[src/rtl/traffic_sequencer.sv]
// Highway/country-road traffic light sequencer with optional pedestrian walk phase.
// Define TRAFFIC_PED_EN to build the pedestrian logic (ped_pending, PW state, walk lamp).
module traffic_sequencer #(
  parameter int HG_MIN   = 6,
  parameter int Y_TIME   = 3,
  parameter int CG_MAX   = 4,
  parameter int PED_TIME = 5
) (
  input  logic       clk,
  input  logic       reset,
  input  logic       car_sensor,
  input  logic       ped_req,
  output logic [2:0] state,
  output logic [3:0] counter,
  output logic       H_R,
  output logic       H_Y,
  output logic       H_G,
  output logic       C_R,
  output logic       C_Y,
  output logic       C_G,
  output logic       walk
);

  localparam logic [2:0] S_HG = 3'b000;
  localparam logic [2:0] S_HY = 3'b001;
  localparam logic [2:0] S_CG = 3'b010;
  localparam logic [2:0] S_CY = 3'b011;
  localparam logic [2:0] S_PW = 3'b100;

  // Last counter value of each timed phase.
  localparam logic [3:0] HG_LAST  = 4'(HG_MIN - 1);
  localparam logic [3:0] Y_LAST   = 4'(Y_TIME - 1);
  localparam logic [3:0] CG_LAST  = 4'(CG_MAX - 1);
  localparam logic [3:0] PED_LAST = 4'(PED_TIME - 1);

  logic [2:0] state_reg, state_next;
  logic [3:0] counter_reg, counter_next;
  logic       ped_pending;

  always_comb begin
    state_next = state_reg;
    case (state_reg)
      S_HG: if (counter_reg >= HG_LAST && (car_sensor || ped_pending)) state_next = S_HY;
      S_HY: if (counter_reg == Y_LAST) state_next = ped_pending ? S_PW : S_CG;
      S_CG: if (counter_reg == CG_LAST || !car_sensor) state_next = S_CY;
      S_CY: if (counter_reg == Y_LAST) state_next = S_HG;
      S_PW: if (counter_reg == PED_LAST) state_next = S_HG;
      default: state_next = S_HG;
    endcase
  end

  // Any state change (including recovery from an illegal code) restarts the count.
  always_comb begin
    counter_next = counter_reg + 4'd1;
    if (state_next != state_reg)
      counter_next = 4'd0;
    else if (state_reg == S_HG && counter_reg == 4'hF)
      counter_next = 4'hF;
  end

  always_ff @(posedge clk) begin
    if (reset) begin
      state_reg   <= S_HG;
      counter_reg <= 4'd0;
    end else begin
      state_reg   <= state_next;
      counter_reg <= counter_next;
    end
  end

`ifdef TRAFFIC_PED_EN
  logic ped_pending_reg, ped_pending_next;

  // Entering PW clears the request even if the button is pressed on the same edge.
  always_comb begin
    ped_pending_next = ped_pending_reg;
    if (state_next == S_PW && state_reg != S_PW)
      ped_pending_next = 1'b0;
    else if (ped_req && state_reg != S_PW)
      ped_pending_next = 1'b1;
  end

  always_ff @(posedge clk) begin
    if (reset) ped_pending_reg <= 1'b0;
    else       ped_pending_reg <= ped_pending_next;
  end

  assign ped_pending = ped_pending_reg;
  assign walk        = (state_reg == S_PW);
`else
  logic unused_ped_req;
  assign unused_ped_req = ped_req;
  assign ped_pending    = 1'b0;
  assign walk           = 1'b0;
`endif

  always_comb begin
    H_R = 1'b0; H_Y = 1'b0; H_G = 1'b0;
    C_R = 1'b0; C_Y = 1'b0; C_G = 1'b0;
    case (state_reg)
      S_HG:    begin H_G = 1'b1; C_R = 1'b1; end
      S_HY:    begin H_Y = 1'b1; C_R = 1'b1; end
      S_CG:    begin H_R = 1'b1; C_G = 1'b1; end
      S_CY:    begin H_R = 1'b1; C_Y = 1'b1; end
      S_PW:    begin H_R = 1'b1; C_R = 1'b1; end
      default: ;
    endcase
  end

  assign state   = state_reg;
  assign counter = counter_reg;

endmodule

[config.mk]
export PLATFORM = ihp-sg13g2
export DESIGN_NAME = traffic_sequencer
export DESIGN_NICKNAME = d
export VERILOG_FILES = /design/src/rtl/traffic_sequencer.sv
export SDC_FILE = /design/constraint.sdc
export NUM_CORES = 1
export LEC_CHECK = 0
export BUFFER_PORTS_ARGS = -buffer_cell sg13g2_buf_4
export CAP_MARGIN = 15
export CELL_PAD_IN_SITES_DETAIL_PLACEMENT = 0
export CELL_PAD_IN_SITES_GLOBAL_PLACEMENT = 1
export CORE_AREA = 18 18 81 84
export CTS_CLUSTER_DIAMETER = 100
export CTS_CLUSTER_SIZE = 4
export DETAILED_ROUTE_END_ITERATION = 8
export DIE_AREA = 0 0 99 102
export PLACE_DENSITY = 0.58
export REMOVE_ABC_BUFFERS = 1
export SYNTH_ARGS = -nofsm -noshare
export SYNTH_HDL_FRONTEND = slang
export SYNTH_SLANG_ARGS = --single-unit
[constraint.sdc]
create_clock -name clk -period 0.8 [get_ports clk]
set_input_delay 0.08 -clock clk [delete_from_list [all_inputs] [get_ports clk]]
set_output_delay 0.08 -clock clk [all_outputs]
set_load 0.02 [all_outputs]
Word-level counts from Yosys, hierarchy flattened
Index checks and enable logic that the tools add are counted.

Bits in registers: 7. Output and inout bits: 14. Logic and storage cells: 34.

Add/subtract/negate cells: 1. Magnitude comparators: 1. Equal/unequal tests: 9. Mux-type cells: 13. Reductions and logical operators: 8.

Operators with widths (number): 2-to-1 mux 3 bit (5); one-hot mux 3 bit (5 select lines) (1); equality test 4 x 2 -> 1 bit, second input constant (2); equality test 3 x 2 -> 1 bit, second input constant (2); 2-to-1 mux 1 bit (6); OR reduction 3 bit (2); adder 4 x 1 -> 4 bit, second input constant (1); equality test 4 x 3 -> 1 bit, second input constant (1); equality test 4 bit, second input constant (1); >= comparator 4 x 3 -> 1 bit, second input constant (1); 2-to-1 mux 4 bit (1); equality test 3 x 1 -> 1 bit, second input constant (1); equality test 3 bit, second input constant (1); zero test 3 bit (1); != test 3 bit (1); logical AND 1 bit (2); OR reduction 2 bit (1); zero test 1 bit (1); logical OR 1 bit (1).

Logic depth before layout (Yosys ltp)
Gate-level depths: netlist (run 1).

Depth after elaboration: 6. Depth in mapped cells: 5.

Worst setup path after synthesis (run 1)
No wires, ideal clock.

Kind: register to register. Start: register state_reg[1] (netlist: state[1]). End: register counter_reg[0] (netlist: counter[0]). Setup time: 0.127 ns. Data arrival time: 0.840 ns. Data required time: 0.673 ns. Setup slack: -0.167 ns. Stages on the path, launching flop included: 6. Buffers on the path: 1. Clock period less this slack: 0.967 ns. Cells stage by stage: dfrbpq_1 > buf_8 > nor3_2 > nand4_1 > and2_1 > nor3_2.

Cells in the longest elaborated chain, start to end: 4. Elaborated cells between the ends (all ways): 15.

RTL lines: start, declared (line 36) `logic [2:0] state_reg, state_next;`; start signal, assigned (line 66) `state_reg <= state_next;`; equality test 3 bit, or another cell as far along (line 42) `case (state_reg)`; one-hot mux 3 bit (5 select lines) (line 42); != test 3 bit (line 55) `if (state_next != state_reg)`; OR reduction 2 bit (no source line); end signal, assigned (line 67) `counter_reg <= counter_next;`; end, declared (line 37) `logic [3:0] counter_reg, counter_next;`.

Several ways; a longest one is shown, not always the timed one. A chain may end at the register's enable or synchronous reset.

Worst setup path after layout (run 1)
Start: register state_reg[0] (netlist: state[0]). End: output H_Y.

Cells in the longest elaborated chain, start to end: 2.

RTL lines: equality test 3 x 1 -> 1 bit (line 100) `case (state_reg)`; 2-to-1 mux 1 bit (line 100); end, declared (line 16) `output logic H_Y,`.

No other way between the ends.

==> flow_summary_export.csv, run 1 <==
group,metric,value,unit
die,die-height,102,um
worst_setup_path,rr_startpoint,"state[0]",
layout,nets,115,
routing,avgRoutedWirePerCell,19.7,um
yosys,synth-compound-area-share,10.2,%
layout,multi_input_area,523,um^2
power_and_ir_drop,p_sw,160,uW
run_status,failed_checks,"negative setup slack",
layout,nFillCells,279,
yosys,synthCells,61,
die,core_area,0.00401,mm^2
timing,final-setup-viol-count,10,
yosys,postSynthRegisterBits,7,
clock_tree,clk_latency,0.15,ns
grt,grt_pass1_vias,581,
timing,finalCriticalPeriod,0.873,ns
timing,final-hold-violation-count,0,
clock_tree,cts-hold-fix-buffers,0,
layout,area_growth,67.4,%
grt,gr-total-overflow,0,
grt,antenna_found_initial,0,
layout,ff_latch_area,356,um^2
timing,setup_ws,-0.0727,ns
routing,drt-initial-drc-count,34,
worst_setup_path,crit_start,"state[0]",
run_status,outcome,"finished with violations",
yosys,yosysSeqAreaShare,38.5,%
layout,antenna_cells,0,
placement,gp_congestion,0.495,
die,die_width,99,um
grt,grt.total_usage,3.33,%
timing,relSlewSlack,93.9,%
power_and_ir_drop,leakagePower,164,nW
routing,wl_metal4,14,um
routing,drt_first_pass_iters,4,
worst_setup_path,crit_path_cell_trace,"buf_2, buf_8, inv_1, nor3_2, buf_4",
power_and_ir_drop,irDropWorstVdd,2280,uV
die,taps,0,
clock_tree,clkSinkCount,7,
yosys,syn_area_per_cell,14.6,um^2
power_and_ir_drop,p_clk_share,20.1,%
yosys,yosysUniqueCellTypes,26,
power_and_ir_drop,p_total,804,uW
routing,via_count,523,
worst_setup_path,worst-path-max-fanout,5,
worst_setup_path,cp_slowest_cell,"dfrbpq_2",
routing,ant_nets,0,
timing,worst_pin_slew,0.153,ns
yosys,ys.warnings.count,1,
yosys,synth_comb_area_leader,"simple AND/OR/NAND/NOR gates",
clock_tree,cts_tree,"built",
routing,wl_metal2,1180,um
power_and_ir_drop,p_seq_share,62.5,%
worst_setup_path,cp.arrival,0.79,ns
yosys,synthMuxAreaShare,2.04,%
worst_setup_path,path_class,"register to output pin",
worst_setup_path,required,0.72,ns
routing,routed_wl,2170,um
clock_tree,cts_made_buffers,3,
routing,route.detailed.drc,0,
clock_tree,clk_pin_slew,0.05,ns
timing,rsz0062_at_grt,"yes",
routing,via_per_inst,4.75,
yosys,synthXorXnorAreaFrac,1.63,%
die,io_pins,18,
worst_setup_path,startpoint_type,"register",
timing,drv_fanout,0,
clock_tree,ctsHtreeMaxLevel,1,
power_and_ir_drop,combPwrFrac,17.4,%
worst_setup_path,max_stage_delay,0.21,ns
die,die-area,0.0101,mm^2
timing,fin_hold_ws,0.0694,ns
placement,io_buffers,15,
flow_run,cap_violations,0,
placement,dp_hpwl,1720,um
timing,fmax,1.15,GHz
yosys,synthesis.area,891,um^2
clock_tree,cts_root_buf,"buf_2",
layout,largest_reg_flops,4,
yosys,synth-simple-area-share,40.7,%
power_and_ir_drop,switching_share,19.9,%
timing,skew,0.00495,ns
timing,drv_slew,0,
grt,grt_first_pass_wirelength,3600,um
layout,post_route_cells_drive_above_1_share,42.7,%
worst_hold_path,holdCritStartpoint,"reset",
die,initial_utilization,22.2,%
worst_setup_path,cp-end-kind,"output pin",
clock_tree,clk_path_buf_depth,2,
die,rows,17,
routing,wl_metal3,976,um
grt,grt_max_degree,9,
worst_hold_path,hold_path_class,"input port to register",
timing,period_share,109,%
power_and_ir_drop,power_density,539,mW/mm^2
power_and_ir_drop,internal_power,644,uW
## logic make-up (layout without fill, tap and decap cells)
| logic type | Yosys count | in the layout |
|---|---|---|
| buf+inv | 5 | 48 |
| compound gates | 8 | 8 |
| xor+xnor | 1 | 1 |
| flops | 7 | 7 |
| simple gates | 37 | 37 |
| mux | 1 | 1 |
| other cells | 2 | 8 |
## layout by cell type (no fill, tap or decap), types with 3 or more instances in the layout
cell type / Yosys / final
and2_1: 3 / 3
buf_1: 1 / 18
buf_2: 0 / 7
buf_4: 0 / 12
buf_8: 1 / 7
dfrbpq_2: 0 / 7
inv_1: 3 / 4
nand2b_1: 4 / 3
nor2_1: 10 / 6
nor2_2: 0 / 4
nor3_1: 5 / 4
nor3_2: 2 / 3
tiehi: 1 / 7
## worst max-delay path: cells and delay by family, from the launching register on
family | cells | cell delay (ns)
buf+inv | 4 | 0.34
flops | 1 | 0.21
simple gates | 1 | 0.10
## synth_stat cells
cell / instances / share of area (%)
xnor2_1: 1 / 1.6
buf_8: 1 / 2.6
nand2_1: 2 / 1.6
nor2b_1: 1 / 1.0
nand3b_1: 1 / 1.4
buf_1: 1 / 0.81
and2_1: 3 / 3.1
tiehi: 1 / 0.81
tielo: 1 / 0.81
or2_1: 2 / 2.0
nand3_1: 2 / 2.0
nand2b_1: 4 / 4.1
nand4_1: 1 / 1.2
o21ai_1: 2 / 2.0
nor3_1: 5 / 5.1
nor4_2: 2 / 4.9
a21oi_1: 2 / 2.0
mux2_1: 1 / 2.0
a21o_2: 1 / 1.6
dfrbpq_1: 7 / 38
nor2_1: 10 / 8.1
a221oi_1: 1 / 1.6
a21o_1: 2 / 2.9
nor3_2: 2 / 3.7
inv_1: 3 / 1.8
nor4_1: 2 / 2.4
## what timing repair did
action | CTS | global route
setup endpoints to repair | 13 | 12
gates resized for setup | 26 | 4
setup buffers | 3 | 0
pin swaps | 8 | 2
## routing by layer
layer / part of all wire, % / vias to the layer above / GRT usage, %
Metal1: - / 304 / -
Metal2: 54 / 217 / 8.04
Metal3: 45 / 2 / 5.50
Metal4: 0.65 / 0 / 0
Metal5: 0 / - / 0
## power groups by stage
stage / combinational, mW / sequential, mW / clock [mW]
floorplan: 0.0518 / 0.515 / 0
global placement: 0.126 / 0.504 / 0
detailed placement: 0.126 / 0.504 / 0
CTS: 0.139 / 0.501 / 0.167
global route: 0.153 / 0.504 / 0.190
finish: 0.140 / 0.502 / 0.162
## stage by stage
stage | setup WS (ns) | utilization, % | std cells | cell area, um^2 | TNS [ns]
final | -0.0727 | 37.2 | 110 | 1490 | -0.440
after global routing | -0.123 | 37.2 | 110 | 1490 | -1.21
after CTS | -0.0789 | 36.9 | 110 | 1480 | -0.551
after detailed placement | -0.0676 | 32.2 | 103 | 1290 | -0.302
after global placement | -0.0675 | 32.2 | 103 | 1290 | -0.215
after floorplan | -0.163 | - | 65 | 904 | -0.550
## final timing paths
path	to	slack [ns]	cells after the start
setup / recovery	H_Y	-0.07	5
hold / removal	state[1]	0.07	2
setup reg to reg	counter[2]	-0.06	5
hold reg to reg	state[1]	0.38	2
## layout make-up
type,instances,share of cell area (%)
multi-input cells,47,35.0
repair buffers,41,33.9
flip-flops and latches,7,23.8
tie cells,8,3.89
clock buffers,3,1.82
inverters,3,1.09
clock inverters,1,0.365
No activity file was read; power rests on OpenSTA's default activity.
==> inputs of run 2 (changes only) <==
SKIP_LAST_GASP = 1   (was default)
==> run 2 against run 1 <==
  * The run still ends with negative setup slack unresolved
  * Final cell count grew 0.91%
  * Setup slack lost 0.0060 ns
  * Sequential share of layout area shrank 0.21 points
  * Non-clock buffer count grew 1
  * Core utilization grew 0.14 points
  * Clock skew grew 0.0024 ns
  * Maximum frequency shrank 0.68%
  * Critical path type is now register to register
  * Largest power group unchanged
==> flow_summary_export.csv, run 2 (synthesis gave the netlist of run 1 again) <==
group,metric,value,unit
run_status,outcome,"finished with violations",
run_status,failed_checks,"negative setup slack",
routing,route.detailed.drc,0,
clock_tree,clk_path_buf_depth,2,
routing,drt-initial-drc-count,38,
flow_run,cap_violations,0,
worst_setup_path,startpoint_type,"register",
grt,grt.total_usage,3.27,%
layout,post_route_cells_drive_above_1_share,41.4,%
power_and_ir_drop,irDropWorstVdd,2290,uV
timing,fin_hold_ws,0.0687,ns
clock_tree,ctsHtreeMaxLevel,1,
worst_setup_path,cp_slowest_cell,"dfrbpq_1",
grt,antenna_found_initial,0,
placement,gp_congestion,0.495,
routing,drt_first_pass_iters,4,
die,initial_utilization,22.2,%
routing,routed_wl,2150,um
power_and_ir_drop,power_density,536,mW/mm^2
worst_hold_path,hold_path_class,"input port to register",
die,io_pins,18,
worst_setup_path,required,0.81,ns
die,core_area,0.00401,mm^2
worst_setup_path,critPathBufInv,0,
worst_hold_path,holdCritStartpoint,"reset",
layout,post-route-util,37.3,%
placement,placed_cell_area,0.00129,mm^2
die,die-height,102,um
worst_setup_path,max_stage_delay,0.22,ns
grt,gr-total-overflow,0,
timing,period_share,110,%
clock_tree,clk_pin_slew,0.05,ns
worst_setup_path,cp-end-kind,"register",
timing,setup_ws,-0.0787,ns
die,die_width,99,um
layout,final_common_cell,"buf_1",
grt,grt_max_degree,9,
power_and_ir_drop,leakagePower,164,nW
worst_setup_path,cp.arrival,0.89,ns
clock_tree,cts_made_buffers,3,
layout,design_area,0.00150,mm^2
routing,avgRoutedWirePerCell,19.4,um
timing,relSlewSlack,93.4,%
timing,finalCriticalPeriod,0.879,ns
timing,final-hold-violation-count,0,
layout,area_growth,68.0,%
routing,via_count,523,
clock_tree,clkSinkCount,7,
layout,largest_reg_flops,4,
layout,nets,116,
die,taps,0,
placement,io_buffers,15,
routing,via_per_inst,4.71,
die,die-area,0.0101,mm^2
worst_setup_path,crit_path_cell_trace,"or2_1, o21ai_1, a21o_2, nor4_2",
clock_tree,cts_root_buf,"buf_2",
layout,final_cell_mix,"19 x buf_1, 12 x buf_4, 7 x buf_2, 7 x tiehi, 7 x buf_8",
grt,grt_pass1_vias,582,
worst_setup_path,worst-path-max-fanout,4,
clock_tree,cts_tree,"built",
worst_setup_path,rr_startpoint,"counter[3]",
die,rows,17,
worst_setup_path,path_class,"register to register",
clock_tree,cts-hold-fix-buffers,0,
grt,grt_first_pass_wirelength,3560,um
timing,drv_slew,0,
timing,drv_fanout,0,
worst_setup_path,crit_start,"counter[3]",
timing,rsz0062_at_grt,"yes",
placement,dp_hpwl,1720,um
worst_setup_path,cpLargestDelayFamily,"simple AND/OR/NAND/NOR gates",
timing,finalSetupTns,-0.512,ns
timing,fmax,1.14,GHz
layout,antenna_cells,0,
timing,skew,0.00739,ns
timing,worst_pin_slew,0.165,ns
timing,final-setup-viol-count,10,
clock_tree,clk_latency,0.15,ns
routing,ant_nets,0,
-- run 2: changes by cell type in the layout (fill, tap and decap cells not counted) --
cell,before,now
dfrbpq_2,7,6
buf_1,18,19
dfrbpq_1,0,1
-- run 2: power breakdown --
| group | switching, mW | total, mW | internal, mW |
|---|---|---|---|
| Combinational | 0.0679 | 0.141 | 0.0727 |
| Sequential | 0.00891 | 0.502 | 0.493 |
| Clock | 0.0823 | 0.160 | 0.0778 |
| Total | 0.159 | 0.803 | 0.644 |
-- run 2: final timing paths --
check	endpoint	slack (ns)	cells past startpoint
max	counter[2]	-0.08	4
min	state[1]	0.07	2
max reg2reg	counter[2]	-0.08	4
min reg2reg	state[1]	0.38	2
-- run 2: routing by layer --
metal | routed length (um) | global-route usage, %
Metal5 | 0 | 0
Metal4 | 13 | 0
Metal3 | 979 | 5.50
Metal2 | 1160 | 7.80
-- run 2: cell type report --
type	instances	area (um^2)
Timing Repair Buffer	42	513
Fill cell	277	2510
Tie cell	8	58.1
Clock buffer	3	27.2
Clock inverter	1	5.44
Inverter	3	16.3
Sequential cell	7	354
Multi-Input combinational cell	47	523
-- run 2: per-stage QoR --
step	std cells	power, mW	setup slack (ns)
2_1_floorplan	65	0.567	-0.163
3_3_place_gp	103	0.630	-0.0675
3_5_place_dp	103	0.630	-0.0676
4_1_cts	110	0.807	-0.0789
5_1_grt	111	0.845	-0.123
6_report	111	0.803	-0.0787
-- run 2: repair_timing --
action,in CTS,in global routing
gates cloned,0,0
setup buffers,3,1
gates resized for setup,25,4
setup endpoints to repair,13,13
pin swaps,8,2
==> inputs of run 3 (changes only) <==
ABC_AREA = 1   (was default)
CORE_AREA = 22 22 85 88   (was 18 18 81 84)
DIE_AREA = 0 0 107 110   (was 0 0 99 102)
PLACE_DENSITY = 0.6   (was 0.58)
==> run 3 against run 2 <==
  * The flow still finishes with violations (negative setup slack)
  * Core utilization shrank 1.2 points
  * Sequential cell count is the same
  * First-iteration DRC count shrank 61%
  * Maximum frequency grew 6.5%
  * Wire length shrank 3.7%
  * Setup slack gained 0.054 ns
  * Clock power is essentially flat
  * Combinational power shrank 6%
  * Non-clock buffer count shrank 2
==> flow_summary_export.csv, run 3 <==
group,metric,value,unit
run_status,outcome,"finished with violations",
run_status,failed_checks,"negative setup slack",
layout,largest_reg_flops,4,
placement,dp_hpwl,1700,um
worst_setup_path,crit_path_cell_trace,"inv_2, nand2_2, nand2_1, nand3_1, nand2_2, nor2_2, nand2_2, nor2b_1",
worst_setup_path,startpoint_type,"register",
clock_tree,clk_latency,0.16,ns
timing,period_share,103,%
worst_hold_path,worstHoldPathCells,2,
yosys,synth_most_common_cell,"nand2_1",
power_and_ir_drop,p_sw,163,uW
worst_setup_path,critPathBufInv,1,
routing,drt_first_pass_iters,3,
yosys,postSynthRegisterBits,7,
clock_tree,clkSinkCount,7,
worst_setup_path,crit_cells,8,
clock_tree,cts_root_buf,"buf_2",
timing,drv_fanout,0,
timing,drv_slew,0,
flow_run,cap_violations,0,
layout,antenna_cells,0,
worst_setup_path,cp-end-kind,"register",
timing,skew,0.00840,ns
power_and_ir_drop,irDropWorstVdd,3090,uV
timing,finalSetupTns,-0.100,ns
worst_setup_path,rr_worst_depth,8,
die,die_width,107,um
die,taps,0,
routing,ant_nets,0,
yosys,yosysSeqAreaShare,37.9,%
yosys,synthesis.area,905,um^2
yosys,yosys-top-cells-count,"10 x nand2_1, 8 x inv_1, 8 x nor2_1",
worst_setup_path,cp_slowest_cell,"dfrbpq_2",
layout,post_route_cells_drive_above_1_share,47.5,%
worst_setup_path,required,0.84,ns
routing,routed_wl,2070,um
clock_tree,cts_tree,"built",
power_and_ir_drop,p_seq_share,63.2,%
yosys,ys.warnings.count,1,
power_and_ir_drop,internal_power,637,uW
die,die-height,110,um
power_and_ir_drop,power_density,548,mW/mm^2
worst_setup_path,cp.arrival,0.86,ns
timing,fin_hold_ws,0.0663,ns
placement,gp_congestion,0.453,
power_and_ir_drop,switching_share,20.3,%
yosys,yosysUniqueCellTypes,18,
timing,fmax,1.21,GHz
yosys,ys.flop_type,"dfrbpq_1",
die,rows,17,
routing,via_count,544,
worst_setup_path,worst-path-max-fanout,4,
timing,worst_pin_slew,0.114,ns
timing,final-hold-violation-count,0,
routing,route.detailed.drc,0,
worst_hold_path,hold_path_class,"input port to register",
yosys,synth_top_area_cell,"dfrbpq_1",
grt,gr-total-overflow,0,
layout,nets,125,
clock_tree,ctsHtreeMaxLevel,1,
timing,relSlewSlack,95.5,%
layout,area_growth,61.3,%
power_and_ir_drop,leakagePower,168,nW
routing,drt-initial-drc-count,15,
timing,rsz0062_at_grt,"yes",
power_and_ir_drop,p_total,800,uW
grt,grt_pass1_vias,587,
timing,finalCriticalPeriod,0.825,ns
layout,final_cell_mix,"20 x buf_1, 14 x buf_4, 9 x nand2_2",
clock_tree,clk_path_buf_depth,2,
grt,grt_max_degree,7,
worst_setup_path,max_stage_delay,0.21,ns
worst_setup_path,cpLargestDelayFamily,"simple AND/OR/NAND/NOR gates",
routing,via_per_inst,4.53,
yosys,synthTopCellsByArea,"dfrbpq_1 38%, nand2_1 8.0%, nor3_2 7.2%",
timing,final-setup-viol-count,6,
power_and_ir_drop,p_clk_share,20.3,%
yosys,syn_area_per_cell,12.8,um^2
die,initial_utilization,22.4,%
clock_tree,clk_pin_slew,0.05,ns
grt,grt_first_pass_wirelength,3340,um
clock_tree,cts_made_buffers,3,
routing,avgRoutedWirePerCell,17.3,um
placement,io_buffers,15,
yosys,synthCells,71,
worst_setup_path,crit_top_cell,"nand2_2",
yosys,synth_top_area_share,37.9,%
worst_setup_path,path_class,"register to register",
die,io_pins,18,
timing,setup_ws,-0.0249,ns
die,core_area,0.00404,mm^2
power_and_ir_drop,combPwrFrac,16.4,%
grt,grt.total_usage,2.68,%
grt,antenna_found_initial,0,
die,die-area,0.0118,mm^2
layout,final_common_cell,"buf_1",
-- run 3: kinds of logic (layout without fill, tap and decap cells) --
logic type | count (synthesis) | in the layout | share of synthesized area [%]
AO/OA/AOI/OAI | 8 | 8 | 8.02
buffers and inverters | 12 | 55 | 8.02
other | 2 | 8 | 1.60
flip-flops | 7 | 7 | 37.9
XOR/XNOR | 1 | 1 | 1.60
AND/OR/NAND/NOR | 41 | 41 | 42.9
-- run 3: metrics by stage --
stage | setup WS (ns) | util, % | std cells | cell area (um^2)
after floorplan | -0.134 | - | 76 | 942
after global placement | -0.0468 | 33.2 | 115 | 1340
after detailed placement | -0.0510 | 33.2 | 115 | 1340
after CTS | -0.0555 | 34.9 | 119 | 1410
after global routing | -0.122 | 36.1 | 120 | 1460
final | -0.0249 | 36.1 | 120 | 1460
-- run 3: final cells by class --
cell class	count	area [um^2]
Fill cell	279	2580
Multi-Input combinational cell	50	515
Timing Repair Buffer	40	432
Sequential cell	7	356
Inverter	11	67.1
Tie cell	8	58.1
Clock buffer	3	27.2
Clock inverter	1	5.44
-- run 3: worst paths after layout --
kind,slack [ns],to,from
worst min-delay path,0.07,state[1],reset
worst min register to register,0.46,counter[1],state[1]
worst max register to register,-0.02,counter[3],counter[3]
worst max-delay path,-0.02,counter[3],counter[3]
-- run 3: power by group through the flow --
stage / sequential [mW] / clock [mW] / combinational [mW]
global route: 0.507 / 0.185 / 0.148
detailed placement: 0.508 / 0 / 0.122
floorplan: 0.515 / 0 / 0.0568
CTS: 0.503 / 0.170 / 0.128
finish: 0.506 / 0.163 / 0.132
global placement: 0.507 / 0 / 0.122
-- run 3: timing repair --
item / CTS / global route
pin swaps: 3 / 7
gates cloned: 0 / 0
hold buffers: 0 / 0
endpoints found under the setup margin: 11 / 11
resized for setup: 10 / 13
setup buffers: 0 / 1
-- run 3: layer usage --
layer	vias up	wire length, um	GRT usage (%)
Metal1	311	-	-
Metal2	221	1140	7.03
Metal3	12	886	4.01
Metal4	0	49	0
Metal5	-	0	0
